The PDK used here is ASAP7 with modified .lib files: the timing, capacitance and power values were changed, while the .lef, .gds and wire RC files are unchanged. All results below are for the modified .lib, and differ from what the original PDK gives.

==> config.mk <==
export PLATFORM = asap7
export DESIGN_NAME = dcpu16_divseq
export DESIGN_NICKNAME = d
export VERILOG_FILES = /design/src/rtl/dcpu16_pkg.sv /design/src/rtl/dcpu16_divstep.sv /design/src/rtl/dcpu16_divseq.sv
export SDC_FILE = /design/constraint.sdc
export NUM_CORES = 1
export LEC_CHECK = 0
export BUFFER_PORTS_ARGS = -buffer_cell BUFx4_ASAP7_75t_R
export CORE_ASPECT_RATIO = 0.7
export CORE_MARGIN = 1
export CORE_UTILIZATION = 45
export CORNER = TC
export CTS_BUF_LIST = BUFx8_ASAP7_75t_R
export CTS_CLUSTER_DIAMETER = 15
export CTS_CLUSTER_SIZE = 14
export DETAILED_ROUTE_END_ITERATION = 6
export GPL_ROUTABILITY_DRIVEN = 0
export PLACE_DENSITY = 0.65
export SLEW_MARGIN = 25
export SYNTH_ARGS = -nofsm -noshare
export SYNTH_HDL_FRONTEND = slang
export SYNTH_SLANG_ARGS = --single-unit
export TC_NLDM_LIB_FILES = /design/modified/asap7sc7p5t_AO_RVT_TT_nldm_211120.lib /design/modified/asap7sc7p5t_INVBUF_RVT_TT_nldm_220122.lib /design/modified/asap7sc7p5t_OA_RVT_TT_nldm_211120.lib /design/modified/asap7sc7p5t_SIMPLE_RVT_TT_nldm_211120.lib /design/modified/asap7sc7p5t_SEQ_RVT_TT_nldm_220123.lib
==> constraint.sdc <==
# times in ps, capacitances in fF
create_clock -name clk -period 515 [get_ports clk]
set_input_delay 51.5 -clock clk [delete_from_list [all_inputs] [get_ports clk]]
set_output_delay 51.5 -clock clk [all_outputs]
set_load 1 [all_outputs]
==> src/rtl/dcpu16_pkg.sv <==
// dcpu16_pkg: shared constants for the DCPU16 core.
// Opcodes, divider FSM encoding and iteration counts.
package dcpu16_pkg;

    localparam logic [3:0] OPC_DIV = 4'h5;
    localparam logic [3:0] OPC_MOD = 4'h6;

    localparam int DIV_ITER = 32;
    localparam int MOD_ITER = 16;

    typedef enum logic [1:0] {
        ST_IDLE = 2'd0,
        ST_CALC = 2'd1,
        ST_DONE = 2'd2
    } div_state_e;

    function automatic logic is_divop(input logic [3:0] opc);
        return (opc == OPC_DIV) || (opc == OPC_MOD);
    endfunction

endpackage

==> src/rtl/dcpu16_divstep.sv <==
// dcpu16_divstep: one restoring shift-subtract step.
// 17-bit trial remainder keeps the compare from overflowing.
module dcpu16_divstep (
    input  logic [16:0] p_in,
    input  logic [15:0] dvs,
    output logic [15:0] p_out,
    output logic        q_bit
);

    logic [16:0] diff;

    // Subtract when the trial remainder covers the divisor
    always_comb begin
        diff  = p_in - {1'b0, dvs};
        q_bit = (p_in >= {1'b0, dvs});
        p_out = q_bit ? diff[15:0] : p_in[15:0];
    end

endmodule

==> src/rtl/dcpu16_divseq.sv <==
// dcpu16_divseq: multi-cycle DIV/MOD sequencer.
// One quotient bit per enabled cycle; start/busy/done handshake.
module dcpu16_divseq
    import dcpu16_pkg::*;
(
    input  logic        clk,
    input  logic        rst,
    input  logic        ena,
    input  logic        start,
    input  logic [3:0]  opc,
    input  logic [15:0] regA,
    input  logic [15:0] regB,
    input  logic        flush,
    output logic        busy,
    output logic        done,
    output logic [15:0] regR,
    output logic [15:0] regO
);

    div_state_e  state_q, state_d;
    logic [5:0]  cnt_q, cnt_d;
    logic [31:0] d_q, d_d;
    logic [15:0] p_q, p_d;
    logic [15:0] dvs_q, dvs_d;
    logic        div_q, div_d;
    logic [15:0] regr_q, regr_d;
    logic [15:0] rego_q, rego_d;

    logic [15:0] step_p;
    logic        step_q;
    logic [31:0] q_nxt;
    logic [5:0]  last_cnt;
    logic        start_ok;
    logic        last;

    dcpu16_divstep u_step (
        .p_in  ({p_q, d_q[31]}),
        .dvs   (dvs_q),
        .p_out (step_p),
        .q_bit (step_q)
    );

    // Quotient bits shift into the vacated dividend LSBs
    always_comb begin
        q_nxt    = {d_q[30:0], step_q};
        last_cnt = div_q ? 6'(DIV_ITER - 1) : 6'(MOD_ITER - 1);
        last     = (cnt_q == last_cnt);
        start_ok = ena && start && !flush && is_divop(opc);
    end

    // State register
    always_ff @(posedge clk or negedge rst) begin
        if (!rst) state_q <= ST_IDLE;
        else      state_q <= state_d;
    end

    // Next-state logic; flush only cancels work in flight
    always_comb begin
        state_d = state_q;
        unique case (state_q)
            ST_IDLE: begin
                if (start_ok)
                    state_d = (regB != 16'h0) ? ST_CALC : ST_DONE;
            end
            ST_CALC: begin
                if (ena && flush)     state_d = ST_IDLE;
                else if (ena && last) state_d = ST_DONE;
            end
            ST_DONE: begin
                if (ena) state_d = ST_IDLE;
            end
            default: state_d = ST_IDLE;
        endcase
    end

    // Handshake outputs decode straight from state
    always_comb begin
        busy = (state_q == ST_CALC);
        done = (state_q == ST_DONE);
        regR = regr_q;
        regO = rego_q;
    end

    // Datapath next values: operand latch, iteration, result write
    always_comb begin
        cnt_d  = cnt_q;
        d_d    = d_q;
        p_d    = p_q;
        dvs_d  = dvs_q;
        div_d  = div_q;
        regr_d = regr_q;
        rego_d = rego_q;
        unique case (state_q)
            ST_IDLE: begin
                if (start_ok && regB != 16'h0) begin
                    d_d   = {regA, 16'h0};
                    dvs_d = regB;
                    div_d = (opc == OPC_DIV);
                    p_d   = 16'h0;
                    cnt_d = 6'd0;
                end else if (start_ok) begin
                    regr_d = 16'h0;
                    if (opc == OPC_DIV) rego_d = 16'h0;
                end
            end
            ST_CALC: begin
                if (ena && !flush) begin
                    p_d   = step_p;
                    d_d   = q_nxt;
                    cnt_d = cnt_q + 6'd1;
                    if (last && div_q) begin
                        regr_d = q_nxt[31:16];
                        rego_d = q_nxt[15:0];
                    end else if (last) begin
                        regr_d = step_p;
                    end
                end
            end
            default: ;
        endcase
    end

    // Datapath registers; ena freezes everything
    always_ff @(posedge clk or negedge rst) begin
        if (!rst) begin
            cnt_q  <= 6'd0;
            d_q    <= 32'h0;
            p_q    <= 16'h0;
            dvs_q  <= 16'h0;
            div_q  <= 1'b0;
            regr_q <= 16'h0;
            rego_q <= 16'h0;
        end else begin
            cnt_q  <= cnt_d;
            d_q    <= d_d;
            p_q    <= p_d;
            dvs_q  <= dvs_d;
            div_q  <= div_d;
            regr_q <= regr_d;
            rego_q <= rego_d;
        end
    end

endmodule

==> asap7_excerpts/config.mk <==
# Some lines of asap7/config.mk
# The design's config.mk overrides what is set with ?=.
export DONT_USE_CELLS          = *x1p*_ASAP7* *xp*_ASAP7*
export DONT_USE_CELLS          += SDF* ICG*
export PLACE_DENSITY ?= 0.60
export MIN_ROUTING_LAYER       ?= M2
export MIN_CLK_ROUTING_LAYER   ?= M4
export MAX_ROUTING_LAYER       ?= M7
==> asap7_excerpts/tech.lef <==
# Some lines of asap7/lef/asap7_tech_1x_201209.lef
LAYER M2
  TYPE ROUTING ;
  DIRECTION HORIZONTAL ;
  WIDTH 0.018 ;
  PITCH 0.045 0.036 ;
END M2
LAYER M3
  TYPE ROUTING ;
  DIRECTION VERTICAL ;
  PITCH 0.036 ;
  WIDTH 0.018 ;
END M3
LAYER M4
  TYPE ROUTING ;
  DIRECTION HORIZONTAL ;
  PITCH 0.048 ;
  WIDTH 0.024 ;
END M4
LAYER M5
  TYPE ROUTING ;
  DIRECTION VERTICAL ;
  PITCH 0.048 ;
  WIDTH 0.024 ;
END M5
LAYER M6
  TYPE ROUTING ;
  DIRECTION HORIZONTAL ;
  PITCH 0.064 ;
  WIDTH 0.032 ;
END M6
LAYER M7
  TYPE ROUTING ;
  DIRECTION VERTICAL ;
  PITCH 0.064 ;
  WIDTH 0.032 ;
  TYPE ROUTING ;
  DIRECTION VERTICAL ;
END M7
# Some lines of asap7/lef/asap7sc7p5t_28_R_1x_220121a.lef
SITE asap7sc7p5t
  CLASS CORE ;
  SIZE 0.054 BY 0.270 ;
END asap7sc7p5t
==> asap7_excerpts/setRC.tcl <==
# Some lines of asap7/setRC.tcl
# Resistance in kohm and capacitance in fF, per um of wire. Final timing uses extracted values instead.
set_layer_rc -layer M2 -resistance 4.62311E-02 -capacitance 1.84542E-01
set_layer_rc -layer M3 -resistance 3.63251E-02 -capacitance 1.53955E-01
set_layer_rc -layer M4 -resistance 2.03083E-02 -capacitance 1.89434E-01
set_layer_rc -layer M5 -resistance 1.93005E-02 -capacitance 1.71593E-01
set_layer_rc -layer M6 -resistance 1.18619E-02 -capacitance 1.76146E-01
set_layer_rc -layer M7 -resistance 1.25311E-02 -capacitance 1.47030E-01
set_wire_rc -signal -resistance 3.23151E-02 -capacitance 1.73323E-01
set_wire_rc -clock -resistance 5.13971E-02 -capacitance 1.44549E-01
==> asap7_excerpts/modified/cells.lib <==
/* Modified .lib (not the original ASAP7 values) */
/* An excerpt, not the whole library; the values are the modified ones that the flow read. It holds,
   for a selection of cell families, the type with the most instances after synthesis of the first
   run. Some cells of the worst setup path after synthesis of the first run are included. Delay
   tables are given for some arcs of that path, cut to the rows and columns near its slews and
   loads. Of an arc's conditions, only those that set its delay on the path are kept. Further tables
   are examples, with their first few index points only. Units and nominal conditions, the same in
   each file, are given once. Everything else is left out. */
/* /design/modified/asap7sc7p5t_AO_RVT_TT_nldm_211120.lib (modified) */
library (asap7sc7p5t_AO_RVT_TT_nldm_211120) {
  delay_model : table_lookup;
  capacitive_load_unit (1,ff);
  leakage_power_unit : "1pW";
  time_unit : "1ps";
  voltage_unit : "1V";
  nom_voltage : 0.7;
  lu_table_template (delay_template_7x7_x1) {
    variable_1 : input_net_transition;
    variable_2 : total_output_net_capacitance;
  }
  power_lut_template (power_template_7x7_x1) {
    variable_1 : input_transition_time;
    variable_2 : total_output_net_capacitance;
  }
  cell (AO21x1_ASAP7_75t_R) {
    area : 0.08748;
    leakage_power () {
      value : 137.106;
    }
    pin (Y) {
      direction : output;
      function : "(A1 * A2) + (B)";
      timing () {
        related_pin : "A1";
        timing_sense : positive_unate;
        timing_type : combinational;
        cell_rise (delay_template_7x7_x1) {
          index_1 ("5, 10, 20");
          index_2 ("0.72, 1.44");
          values ( \
            "16.8285, 20.1315", \
            "17.9467, 21.2481", \
            "20.0007, 23.3056" \
          );
        }
      }
      internal_power () {
        related_pin : "B";
        when : "(!A1 * !A2)";
        rise_power (power_template_7x7_x1) {
          index_1 ("5, 10, 20");
          index_2 ("0.72, 1.44, 2.88");
          values ( \
            "0.0909648, 0.0946134, 0.0976005", \
            "0.0872208, 0.0906633, 0.0937602", \
            "0.0835524, 0.0864537, 0.0903618" \
          );
        }
      }
    }
    pin (A1) {
      direction : input;
      capacitance : 0.44482;
    }
    pin (A2) {
      direction : input;
      capacitance : 0.456016;
    }
    pin (B) {
      direction : input;
      capacitance : 0.45659;
    }
  }
}
/* /design/modified/asap7sc7p5t_INVBUF_RVT_TT_nldm_220122.lib (modified) */
library (asap7sc7p5t_INVBUF_RVT_TT_nldm_211120) {
  lu_table_template (delay_template_7x7_x1) {
    variable_1 : input_net_transition;
    variable_2 : total_output_net_capacitance;
  }
  cell (BUFx2_ASAP7_75t_R) {
    area : 0.0729;
    leakage_power () {
      value : 133.697;
    }
    pin (Y) {
      direction : output;
      function : "A";
      timing () {
        related_pin : "A";
        timing_sense : positive_unate;
        timing_type : combinational;
        cell_rise (delay_template_7x7_x1) {
          index_1 ("5, 10, 20");
          index_2 ("1.44, 2.88, 5.76, 11.52");
          values ( \
            "15.2538, 18.2403, 23.6219, 33.9249", \
            "16.855, 19.7787, 25.259, 35.5007", \
            "19.7649, 22.7083, 28.0662, 38.3055" \
          );
        }
      }
    }
    pin (A) {
      direction : input;
      capacitance : 0.411395;
    }
  }
  cell (INVx1_ASAP7_75t_R) {
    area : 0.04374;
    leakage_power () {
      value : 57.2979;
    }
    pin (Y) {
      direction : output;
      function : "!A";
      timing () {
        related_pin : "A";
        timing_sense : negative_unate;
        timing_type : combinational;
        cell_rise (delay_template_7x7_x1) {
          index_1 ("5, 10, 20");
          index_2 ("0.72, 1.44");
          values ( \
            "6.76901, 9.64443", \
            "8.52537, 11.3836", \
            "11.3613, 14.9632" \
          );
        }
      }
    }
    pin (A) {
      direction : input;
      capacitance : 0.502142;
    }
  }
}
/* /design/modified/asap7sc7p5t_OA_RVT_TT_nldm_211120.lib (modified) */
library (asap7sc7p5t_OA_RVT_TT_nldm_211120) {
  lu_table_template (delay_template_7x7_x1) {
    variable_1 : input_net_transition;
    variable_2 : total_output_net_capacitance;
  }
  cell (OA211x2_ASAP7_75t_R) {
    area : 0.11664;
    pin (Y) {
      direction : output;
      function : "(A1 * B * C) + (A2 * B * C)";
      timing () {
        related_pin : "A1";
        timing_sense : positive_unate;
        timing_type : combinational;
        cell_rise (delay_template_7x7_x1) {
          index_1 ("5, 10, 20");
          index_2 ("1.44, 2.88");
          values ( \
            "32.822, 38.0454", \
            "34.5799, 39.81", \
            "38.4415, 43.6526" \
          );
        }
      }
    }
    pin (A1) {
      direction : input;
      capacitance : 0.429521;
    }
    pin (A2) {
      direction : input;
      capacitance : 0.454879;
    }
    pin (B) {
      direction : input;
      capacitance : 0.346555;
    }
    pin (C) {
      direction : input;
      capacitance : 0.35592;
    }
  }
  cell (OA21x2_ASAP7_75t_R) {
    area : 0.10206;
    leakage_power () {
      value : 147.592;
    }
    pin (Y) {
      direction : output;
      function : "(A1 * B) + (A2 * B)";
    }
    pin (A1) {
      direction : input;
      capacitance : 0.488122;
    }
    pin (A2) {
      direction : input;
      capacitance : 0.514704;
    }
    pin (B) {
      direction : input;
      capacitance : 0.503936;
    }
  }
  cell (OA31x2_ASAP7_75t_R) {
    area : 0.2187;
    pin (Y) {
      direction : output;
      function : "(A1 * B1) + (A2 * B1) + (A3 * B1)";
      timing () {
        related_pin : "B1";
        timing_sense : positive_unate;
        timing_type : combinational;
        when : "(A1 * !A2 * !A3)";
        cell_rise (delay_template_7x7_x1) {
          index_1 ("5, 10, 20");
          index_2 ("1.44, 2.88");
          values ( \
            "35.2992, 40.3446", \
            "36.8807, 41.9454", \
            "39.8649, 44.9322" \
          );
        }
      }
    }
    pin (A1) {
      direction : input;
      capacitance : 0.775945;
    }
    pin (A2) {
      direction : input;
      capacitance : 0.779959;
    }
    pin (A3) {
      direction : input;
      capacitance : 0.936003;
    }
    pin (B1) {
      direction : input;
      capacitance : 0.441584;
    }
  }
  cell (OAI21x1_ASAP7_75t_R) {
    area : 0.11664;
    pin (Y) {
      direction : output;
      function : "(!A1 * !A2) + (!B)";
      timing () {
        related_pin : "A2";
        timing_sense : negative_unate;
        timing_type : combinational;
        cell_fall (delay_template_7x7_x1) {
          index_1 ("10, 20, 40");
          index_2 ("2.88, 5.76, 11.52");
          values ( \
            "19.4155, 29.7507, 50.3554", \
            "22.494, 32.8284, 53.504", \
            "27.6891, 38.9348, 59.5418" \
          );
        }
      }
    }
    pin (A1) {
      direction : input;
      capacitance : 0.978912;
    }
    pin (A2) {
      direction : input;
      capacitance : 0.838197;
    }
    pin (B) {
      direction : input;
      capacitance : 1.10061;
    }
  }
}
/* /design/modified/asap7sc7p5t_SIMPLE_RVT_TT_nldm_211120.lib (modified) */
library (asap7sc7p5t_SIMPLE_RVT_TT_nldm_211120) {
  lu_table_template (delay_template_7x7_x1) {
    variable_1 : input_net_transition;
    variable_2 : total_output_net_capacitance;
  }
  power_lut_template (power_template_7x7_x1) {
    variable_1 : input_transition_time;
    variable_2 : total_output_net_capacitance;
  }
  cell (AND2x2_ASAP7_75t_R) {
    area : 0.08748;
    leakage_power () {
      value : 133.31;
    }
    pin (Y) {
      direction : output;
      function : "(A * B)";
    }
    pin (A) {
      direction : input;
      capacitance : 0.386661;
    }
    pin (B) {
      direction : input;
      capacitance : 0.421058;
    }
  }
  cell (AND4x1_ASAP7_75t_R) {
    area : 0.10206;
    pin (Y) {
      direction : output;
      function : "(A * B * C * D)";
      timing () {
        related_pin : "C";
        timing_sense : positive_unate;
        timing_type : combinational;
        cell_rise (delay_template_7x7_x1) {
          index_1 ("10, 20");
          index_2 ("0.72, 1.44");
          values ( \
            "44.0175, 50.0752", \
            "46.6804, 52.7345" \
          );
        }
      }
    }
    pin (A) {
      direction : input;
      capacitance : 0.475696;
    }
    pin (B) {
      direction : input;
      capacitance : 0.442017;
    }
    pin (C) {
      direction : input;
      capacitance : 0.439443;
    }
    pin (D) {
      direction : input;
      capacitance : 0.454223;
    }
  }
  cell (MAJx2_ASAP7_75t_R) {
    area : 0.13122;
    leakage_power () {
      value : 277.264;
    }
    pin (Y) {
      direction : output;
      function : "(A * B) + (A * C) + (B * C)";
      timing () {
        related_pin : "A";
        timing_sense : positive_unate;
        timing_type : combinational;
        cell_rise (delay_template_7x7_x1) {
          index_1 ("5, 10, 20");
          index_2 ("1.44, 2.88");
          values ( \
            "17.6633, 20.7976", \
            "18.8656, 21.9937", \
            "21.5022, 24.618" \
          );
        }
      }
    }
    pin (A) {
      direction : input;
      capacitance : 0.549809;
    }
    pin (B) {
      direction : input;
      capacitance : 1.03749;
    }
    pin (C) {
      direction : input;
      capacitance : 0.882289;
    }
  }
  cell (NAND2x1_ASAP7_75t_R) {
    area : 0.08748;
    leakage_power () {
      value : 93.9726;
    }
    pin (Y) {
      direction : output;
      function : "(!A) + (!B)";
      timing () {
        related_pin : "A";
        timing_sense : negative_unate;
        timing_type : combinational;
        cell_rise (delay_template_7x7_x1) {
          index_1 ("5, 10");
          index_2 ("0.72, 1.44, 2.88");
          values ( \
            "10.7922, 13.875, 19.8877", \
            "12.5762, 15.7602, 21.7528" \
          );
        }
      }
    }
    pin (A) {
      direction : input;
      capacitance : 0.693128;
    }
    pin (B) {
      direction : input;
      capacitance : 0.693232;
    }
  }
  cell (NOR2x1_ASAP7_75t_R) {
    area : 0.08748;
    leakage_power () {
      value : 110.785;
    }
    pin (Y) {
      direction : output;
      function : "(!A * !B)";
      timing () {
        related_pin : "A";
        timing_sense : negative_unate;
        timing_type : combinational;
        cell_rise (delay_template_7x7_x1) {
          index_1 ("5, 10");
          index_2 ("0.72, 1.44");
          values ( \
            "12.2499, 15.953", \
            "14.2345, 17.9669" \
          );
        }
      }
      internal_power () {
        related_pin : "B";
        rise_power (power_template_7x7_x1) {
          index_1 ("5, 10");
          index_2 ("0.72, 1.44, 2.88");
          values ( \
            "0.173342, 0.176739, 0.17918", \
            "0.167846, 0.173073, 0.174523" \
          );
        }
      }
    }
    pin (A) {
      direction : input;
      capacitance : 0.680925;
    }
    pin (B) {
      direction : input;
      capacitance : 0.691682;
    }
  }
  cell (OR2x2_ASAP7_75t_R) {
    area : 0.08748;
    leakage_power () {
      value : 160.699;
    }
    pin (Y) {
      direction : output;
      function : "(A) + (B)";
      timing () {
        related_pin : "A";
        timing_sense : positive_unate;
        timing_type : combinational;
        cell_rise (delay_template_7x7_x1) {
          index_1 ("5, 10, 20");
          index_2 ("1.44, 2.88, 5.76");
          values ( \
            "21.4936, 25.4128, 32.4238", \
            "23.543, 27.4807, 34.4949", \
            "27.4549, 31.3418, 38.3531" \
          );
        }
      }
    }
    pin (A) {
      direction : input;
      capacitance : 0.400306;
    }
    pin (B) {
      direction : input;
      capacitance : 0.411404;
    }
  }
  cell (TIEHIx1_ASAP7_75t_R) {
    area : 0.04374;
    leakage_power () {
      value : 1.0785;
    }
    pin (H) {
      direction : output;
      function : "1";
    }
  }
  cell (XNOR2x2_ASAP7_75t_R) {
    area : 0.16038;
    leakage_power () {
      value : 245.998;
    }
    pin (Y) {
      direction : output;
      function : "(A * B) + (!A * !B)";
      timing () {
        related_pin : "A";
        timing_sense : negative_unate;
        timing_type : combinational;
        when : "!B";
        cell_rise (delay_template_7x7_x1) {
          index_1 ("20, 40, 80");
          index_2 ("1.44, 2.88, 5.76");
          values ( \
            "30.5131, 33.5874, 39.1784", \
            "34.3219, 37.4053, 43.0016", \
            "39.6396, 42.7123, 48.3094" \
          );
        }
      }
    }
    pin (A) {
      direction : input;
      capacitance : 0.807304;
    }
    pin (B) {
      direction : input;
      capacitance : 0.780489;
    }
  }
}
/* /design/modified/asap7sc7p5t_SEQ_RVT_TT_nldm_220123.lib (modified) */
library (asap7sc7p5t_SEQ_RVT_TT_nldm_220123) {
  lu_table_template (delay_template_7x7) {
    variable_1 : input_net_transition;
    variable_2 : total_output_net_capacitance;
  }
  power_lut_template (passive_power_template_7x1) {
    variable_1 : input_transition_time;
  }
  cell (DFFASRHQNx1_ASAP7_75t_R) {
    area : 0.37908;
    leakage_power () {
      value : 331.838;
    }
    pin (QN) {
      direction : output;
      function : "IQN";
      timing () {
        related_pin : "CLK";
        timing_sense : non_unate;
        timing_type : rising_edge;
        cell_fall (delay_template_7x7) {
          index_1 ("5, 10, 20");
          index_2 ("1.44, 2.88");
          values ( \
            "57.5517, 66.5439", \
            "59.2593, 68.2559", \
            "62.5847, 71.5831" \
          );
        }
      }
    }
    pin (CLK) {
      direction : input;
      capacitance : 0.342545;
      internal_power () {
        when : "(!D * !RESETN * !SETN * !QN)";
        rise_power (passive_power_template_7x1) {
          index_1 ("5, 10");
          values ( \
            "0.18958, 0.187517" \
          );
        }
      }
    }
    pin (D) {
      direction : input;
      capacitance : 0.415642;
    }
    pin (RESETN) {
      direction : input;
      capacitance : 0.547445;
    }
    pin (SETN) {
      direction : input;
      capacitance : 0.798793;
    }
    ff (IQN,IQNN) {
      clear : "!SETN";
      clocked_on : "CLK";
      next_state : "!D";
      preset : "!RESETN";
    }
  }
}
# results with the modified .lib
The excerpt's cells in the synthesized netlist of the first run
{ "synth_cell_usage": {"columns": ["lib_cell", "count", "area_um2"], "rows": [
  ["DFFASRHQNx1", 105, 39.803],
  ["INVx1", 86, 3.762],
  ["AO21x1", 64, 5.599],
  ["NOR2x1", 53, 4.636],
  ["BUFx2", 53, 3.864],
  ["OA21x2", 32, 3.266],
  ["AND2x2", 28, 2.449],
  ["XNOR2x2", 25, 4.010],
  ["NAND2x1", 24, 2.100],
  ["OR2x2", 19, 1.662],
  ["OA211x2", 17, 1.983],
  ["OAI21x1", 13, 1.516],
  ["OA31x2", 5, 1.094],
  ["AND4x1", 4, 0.408],
  ["MAJx2", 2, 0.262],
  ["TIEHIx1", 1, 0.044],
  ["other types (22)", 125, 16.446],
  ["total", 656, 92.904]
]} }

Cell delays on the worst setup path before layout of the first run
No wires, ideal clock.
{ "synth_launch": {"kind": "reg2reg", "launch_clk_at_ps": 0.0} }
{ "synth_arcs": {"columns": ["lib_cell", "arc", "edges", "in_slew_ps", "load_cap_fF", "arc_delay_ps", "t_out_ps"], "rows": [
  ["DFFASRHQNx1", "CLK to QN", "rise to fall", 0.0, 2.53, 62.6, 62.6],
  ["XNOR2x2", "A to Y", "fall to rise", 35.2, 2.34, 35.4, 98.0],
  ["AND4x1", "C to Y", "rise to rise", 15.5, 0.44, 43.1, 141.1],
  ["OA31x2", "B1 to Y", "rise to rise", 17.9, 0.82, 37.0, 178.2],
  ["OA211x2", "A1 to Y", "rise to rise", 13.8, 0.41, 32.3, 210.5],
  ["BUFx2", "A to Y", "rise to rise", 12.5, 4.49, 23.6, 234.0],
  ["OAI21x1", "A2 to Y", "rise to fall", 21.0, 5.91, 33.6, 267.7],
  ["AND2x2", "A to Y", "fall to fall", 52.7, 3.75, 58.6, 326.3],
  ["BUFx2", "A to Y", "fall to fall", 27.3, 5.42, 30.1, 356.4],
  ["OA21x2", "A1 to Y", "fall to fall", 20.3, 0.86, 33.2, 389.5],
  ["OAI22x1", "B1 to Y", "fall to rise", 11.9, 0.42, 16.1, 405.6]
]} }
{ "synth_path_end": {"t_arrival_ps": 405.6, "required_ps": 488.8, "slack_ps": 83.2} }

# results with the modified .lib
==> results of run 1 <==
-- cells in the final DEF, fill, tap and decap left out, types with 12 or more instances in the layout --
master	instances
AND2x2	28
AO21x1	64
AO221x1	15
AO222x2	15
AOI21x1	12
BUFx4	74
DFFASRHQNx1	105
INVx1	86
NAND2x1	24
NOR2x1	53
OA211x2	17
OA21x2	32
OAI21x1	13
OR2x2	19
OR3x1	16
TIEHIx1	105
XNOR2x2	25
-- final timing paths --
kind,end,depth (start not counted)
setup / recovery,regR[0],8
hold / removal,d_q[5],1
max in group asynchronous,regR[0],1
min in group clk,dvs_q[0],2
setup reg to reg,regR[0],8
hold reg to reg,regO[0],1
-- final cells by class --
| cell class | instances | area share |
|---|---|---|
| Sequential cell | 105 | 0.373 |
| Inverter | 86 | 0.0353 |
| Tie cell | 105 | 0.0431 |
| Clock inverter | 2 | 0.00164 |
| Tap cell | 88 | 0.0241 |
| Clock buffer | 11 | 0.0181 |
| Timing Repair Buffer | 83 | 0.0782 |
| Multi-Input combinational cell | 411 | 0.426 |
-- critical path, stage by stage, from the launching register on --
cell and delay, ps:
DFFASRHQNx1 71, XNOR2x2 38, AND4x1 44, OA31x2 40, OA211x2 50, OAI21x1 43
AND2x2 82, OA211x2 59, OR3x1 31
-- report_power, final --
group	total [W]	internal, W	switching [W]	leakage (nW)
registers	0.000271	0.000213	0.0000582	20.2
logic	0.000419	0.000228	0.000191	57.1
clock network	0.000139	0.0000750	0.0000645	2.80
total	0.000829	0.000515	0.000314	80.1
-- kinds of logic after synthesis --
kind of cell	Yosys count	share of synthesized area
AOI/OAI and AO/OA	205	0.261
xor gates and xnor gates	31	0.0537
adders and majority gates	3	0.00502
buffers and inverters	139	0.0821
DFF	105	0.428
other	1	0.000471
and+or+nand+nor	172	0.169
-- routing by layer --
metal / GRT usage / vias to the layer above / wire (um)
M7: 0 / - / 0
M6: 0 / 0 / 1
M5: 0.0213 / 4 / 47
M4: 0.0334 / 57 / 258
M3: 0.153 / 485 / 848
M2: 0.249 / 3720 / 850
M1: - / 2427 / -
-- state kept, by name (all words and copies together), names as in the netlist --
name     cells
dvs_q       16
regO        16
state_q      2
cnt_q        6
p_q         16
regR        16
d_q         32
div_q        1
-- through the flow --
stage	utilization	std cells	hold slack, ps
6_report	0.524	891	18.7
3_5_place_dp	0.514	878	56.4
5_1_grt	0.524	891	27.6
4_1_cts	0.524	891	28.7
2_1_floorplan	-	760	30.5
3_3_place_gp	0.514	878	55.3
==> results.md, run 1 <==
* Synth Register Bits at 105
* Final Setup Violations at 0
* Pre-CTS setup slack at 57.0 ps
* First-pass GRT wire length at 3.15 mm
* Yosys cell types at 38
* Synth warn at 1
* # hold bufs at CTS at 0
* Diodes inserted at 0
* Commonest cells post-synth: DFFASRHQNx1 (105), INVx1 (86), AO21x1 (64), BUFx2 (53), NOR2x1 (53)
* MaxCap Viol Count at 0
* Ports at 75
* RSZ-0062 raised after global routing: no
* Clk sinks at 105
* Final hold violation count at 0
* Synth Cell Area at 92.9 um2
* Remaining Overflow, GRT at 0
* VDD IR max at 0.00265 V
* Area grow syn2layout at 14.7%
* Multi-input gate area at 45.4 um2
* Vias in the first global route at 5887
* Htree depth at 3
* Crit end category: flip-flop
* Post-CTS resize count at 0
* Post-DP Area at 104 um2
* Most frequent cell after synthesis: DFFASRHQNx1
* RR Startpoint: dvs_q[6]
* Clk_skew at 3.64 ps
* Power per standard cell area at 7780 mW/mm2
* Leak pwr at 80.1 nW
* CTS clk-pin slew, worst paths at 16 ps
* Skew-Pair Late Insertion Delay at 48 ps
* Fin Setup TNS at 0 ps
* Die X at 19.2 um
* Die Y-Extent at 14.0 um
* Synth Flop Type: DFFASRHQNx1
* CP arrival at 508 ps
* Slew at the pin closest to its max-slew limit at 235 ps
* Die Area at 269 um2
* Overall routing resource usage at 0.0924
* Router iterations before antenna repair at 4
* Port Buf Inserts at 74
* DRT iter0 DRCs at 213
* HPWL after DPL at 1.54 mm
* Area share of the largest cell type after synthesis at 0.428
* Max Slew Vio Count at 0
* Crit Path Category: flip-flop to flip-flop
* Syn Area/Cell at 0.142 um2
* CTS tree: done
* Vias per cell at 7.51
* FF/Latch Area at 39.8 um2
* Crit path launch: dvs_q[6]
* Period Utilization, post-route at 0.907
* ANT nets after route at 0
* Area contributors post-synth: DFFASRHQNx1 (43%), AO21x1 (6.0%), NOR2x1 (5.0%)
* Tmin final at 467 ps
* Largest net degree at the start of global routing at 106
* Clk root buf: BUFx8
* Status: finished, final reports clean
* Final worst slack at 47.7 ps
* Post-Route WL at 2.01 mm
* Worst path required time at 555 ps
* Number of remaining DRC errors at 0
* Initial Utilization at 0.457
* Fmax at 2140 MHz
* Reg2Reg Setup Slack at 48 ps
* Fillers at 1010
* Core footprint at 203 um2
* Seq/Total Area, Yosys at 0.428
* Share of cells above drive strength 1 at 0.309
* # rows at 44
* Drt wl/cell at 2.25 um
* Routed vias at 6693
* CP Launch Type: flip-flop
* Cell area after layout at 107 um2
* Hold Path Class: input pin to asynchronous set/reset pin
* Num CTS Buffers at 9
* Asr flop ratio synth at 1.00
* Clk buf depth at 2
* Slew headroom at 0.264
* Postcts setup bufs at 0
* Dominant cell type by area after synthesis: DFFASRHQNx1
* Final #Nets at 843
* Total power at 0.000829 W
* Post-Synthesis Cells at 656
* Crit Path Max Fanout at 16
Note: power is estimated with default switching activity, not from simulation.
==> run 2: changes to the inputs <==
==> constraint.sdc (replaced) <==
# times in ps, capacitances in fF
create_clock -name clk -period 550 [get_ports clk]
set_input_delay 55 -clock clk [delete_from_list [all_inputs] [get_ports clk]]
set_output_delay 55 -clock clk [all_outputs]
set_load 2 [all_outputs]
# results with the modified .lib
==> run 2 against run 1 <==
  * Register-to-register slack gained 9 ps
  * Global-route usage shrank 0.24 points
  * Hold slack lost 8.2 ps
  * Sequential share of layout area is essentially flat
  * First-iteration DRC count grew 6.6%
  * Sequential cell count is the same
  * Fmax shrank 5.2%
  * Largest power group unchanged
==> results.md, run 2 (synthesis results as in run 1) <==
* Tmin final at 493 ps (+25.7 ps)
* Hold Path Class: input pin to asynchronous set/reset pin
* Final worst slack at 57.0 ps (+9.25 ps)
* Vias in the first global route at 5984 (+1.6%)
* Clk_skew at 3.17 ps (-0.468 ps)
* Share of cells above drive strength 1 at 0.308 (-0.000384)
* Vias per cell at 7.46 (-0.71%)
* Worst path required time at 591 ps (+35 ps)
* Clk root buf: BUFx8
* HPWL after DPL at 1.48 mm (-3.7%)
* Port Buf Inserts at 74 (unchanged)
* M3 WL at 858 um (+1.2%)
* DRT iter0 DRCs at 227 (+6.6%)
* CTS tree: done
* Initial Utilization at 0.457 (unchanged)
* Fmax at 2030 MHz (-5.2%)
* Post-DP Area at 104 um2 (-0.17%)
* First-pass GRT wire length at 3.09 mm (-1.7%)
* Die Y-Extent at 14.0 um (unchanged)
* Largest net degree at the start of global routing at 106 (unchanged)
* Wl on M2 at 841 um (-1.1%)
* CP Launch Type: flip-flop
* Die X at 19.2 um (unchanged)
* Crit Path Category: flip-flop to flip-flop
* Post-Route WL at 1.96 mm (-2.5%)
* Number of remaining DRC errors at 0 (unchanged)
* ANT nets after route at 0 (unchanged)
* Drt wl/cell at 2.19 um (-2.7%)
* RSZ-0062 raised after global routing: no
* MaxCap Viol Count at 0 (unchanged)
* Postcts setup bufs at 0 (unchanged)
* Status: finished, final reports clean
* Core footprint at 203 um2 (unchanged)
* Hold_ws at 10.4 ps (-8.24 ps)
* Num CTS Buffers at 9 (unchanged)
* Ports at 75 (unchanged)
* VDD IR max at 0.00212 V (-20%)
* Commonest cells after routing, fill and taps aside: DFFASRHQNx1 (105), TIEHIx1 (105), INVx1 (87)
* Die Area at 269 um2 (unchanged)
* Routed vias at 6653 (-0.60%)
* Area grow syn2layout at 14.8% (about the same)
* Post-CTS resize count at 0 (unchanged)
* CTS clk-pin slew, worst paths at 16 ps (about the same)
* Clk sinks at 105 (unchanged)
* Router iterations before antenna repair at 4 (unchanged)
* Final core utilization at 0.524 (about the same)
* Fin Setup TNS at 0 ps (unchanged)
* Max reg flops at 32 (unchanged)
* WL M4 at 215 um (-17%)
* Final hold violation count at 0 (unchanged)
* Pre-CTS setup slack at 71.6 ps (+14.5 ps)
* CP arrival at 534 ps (+26 ps)
* Cell area after layout at 107 um2 (about the same)
* Max Slew Vio Count at 0 (unchanged)
* Final Setup Violations at 0 (unchanged)
* Final #Nets at 842 (-0.12%)
* Diodes inserted at 0 (unchanged)
* Htree depth at 3 (unchanged)
* # rows at 44 (unchanged)
* Biggest register: d_q
* Crit Path Max Fanout at 16 (unchanged)
* Slew headroom at 0.534 (+0.269)
* Overall routing resource usage at 0.0900 (-0.00237)
* Slew at the pin closest to its max-slew limit at 149 ps (-86.2 ps)
* Period Utilization, post-route at 0.896 (-0.0109)
* Remaining Overflow, GRT at 0 (unchanged)
* Leak pwr at 80.1 nW (about the same)
* Clk buf depth at 2 (unchanged)
* Crit end category: flip-flop
* # hold bufs at CTS at 0 (unchanged)
* Skew-Pair Late Insertion Delay at 47 ps (about the same)
* Power per standard cell area at 7250 mW/mm2 (-6.8%)
==> run 2: cell count changes in the layout (fill, tap and decap cells not counted), sizes merged <==
cell	previous run	this run
INV	88	92
BUF	94	91
==> run 2: per-layer routing <==
metal  vias up  part of all wire  GRT usage
M7           -                 0          0
M6           0                 0          0
M5           0             0.021     0.0190
M4          46              0.11     0.0269
M3         456              0.44      0.159
M2        3724              0.43      0.238
M1        2427                 -          -
==> run 2: report_power, final <==
part           total, W  switching, W  internal, W
Clock          0.000123     0.0000620    0.0000605
Combinational  0.000396      0.000183     0.000213
Sequential     0.000255     0.0000557     0.000199
==> run 2: final cells by class <==
| cell class | instances | area, um2 |
|---|---|---|
| clock inverter | 6 | 0.423 |
| tap | 88 | 2.57 |
| timing repair buffer | 82 | 8.49 |
| inverter | 86 | 3.76 |
| tie | 105 | 4.59 |
| sequential | 105 | 39.8 |
| clock buffer | 9 | 1.57 |
| fill | 1050 | 96.7 |
| multi-input combinational | 411 | 45.4 |
==> run 2: per-stage QoR <==
stage	total power, W	cells
2_1_floorplan	0.000579	760
3_3_place_gp	0.000644	876
3_5_place_dp	0.000649	876
4_1_cts	0.000772	891
5_1_grt	0.000807	892
6_report	0.000773	892
==> run 2: final timing paths <==
kind                           from         end  slack [ps]  cells after the start
max in group asynchronous       rst      p_q[6]         426                      2
hold reg to reg             regO[0]     regO[0]          54                      1
hold / removal                  rst  state_q[1]          10                      1
min in group clk            regB[6]    dvs_q[6]          32                      2
setup / recovery           dvs_q[4]     regR[0]          57                      8
setup reg to reg           dvs_q[4]     regR[0]          57                      8
==> run 2: critical path: stages, from the launching register on <==
cell and delay (ps):
DFFASRHQNx1 76, XNOR2x2 39, AND4x1 46, OA31x2 40
OA211x2 50, OAI21x1 48, AND2x2 90, OA211x2 62
OR3x1 31
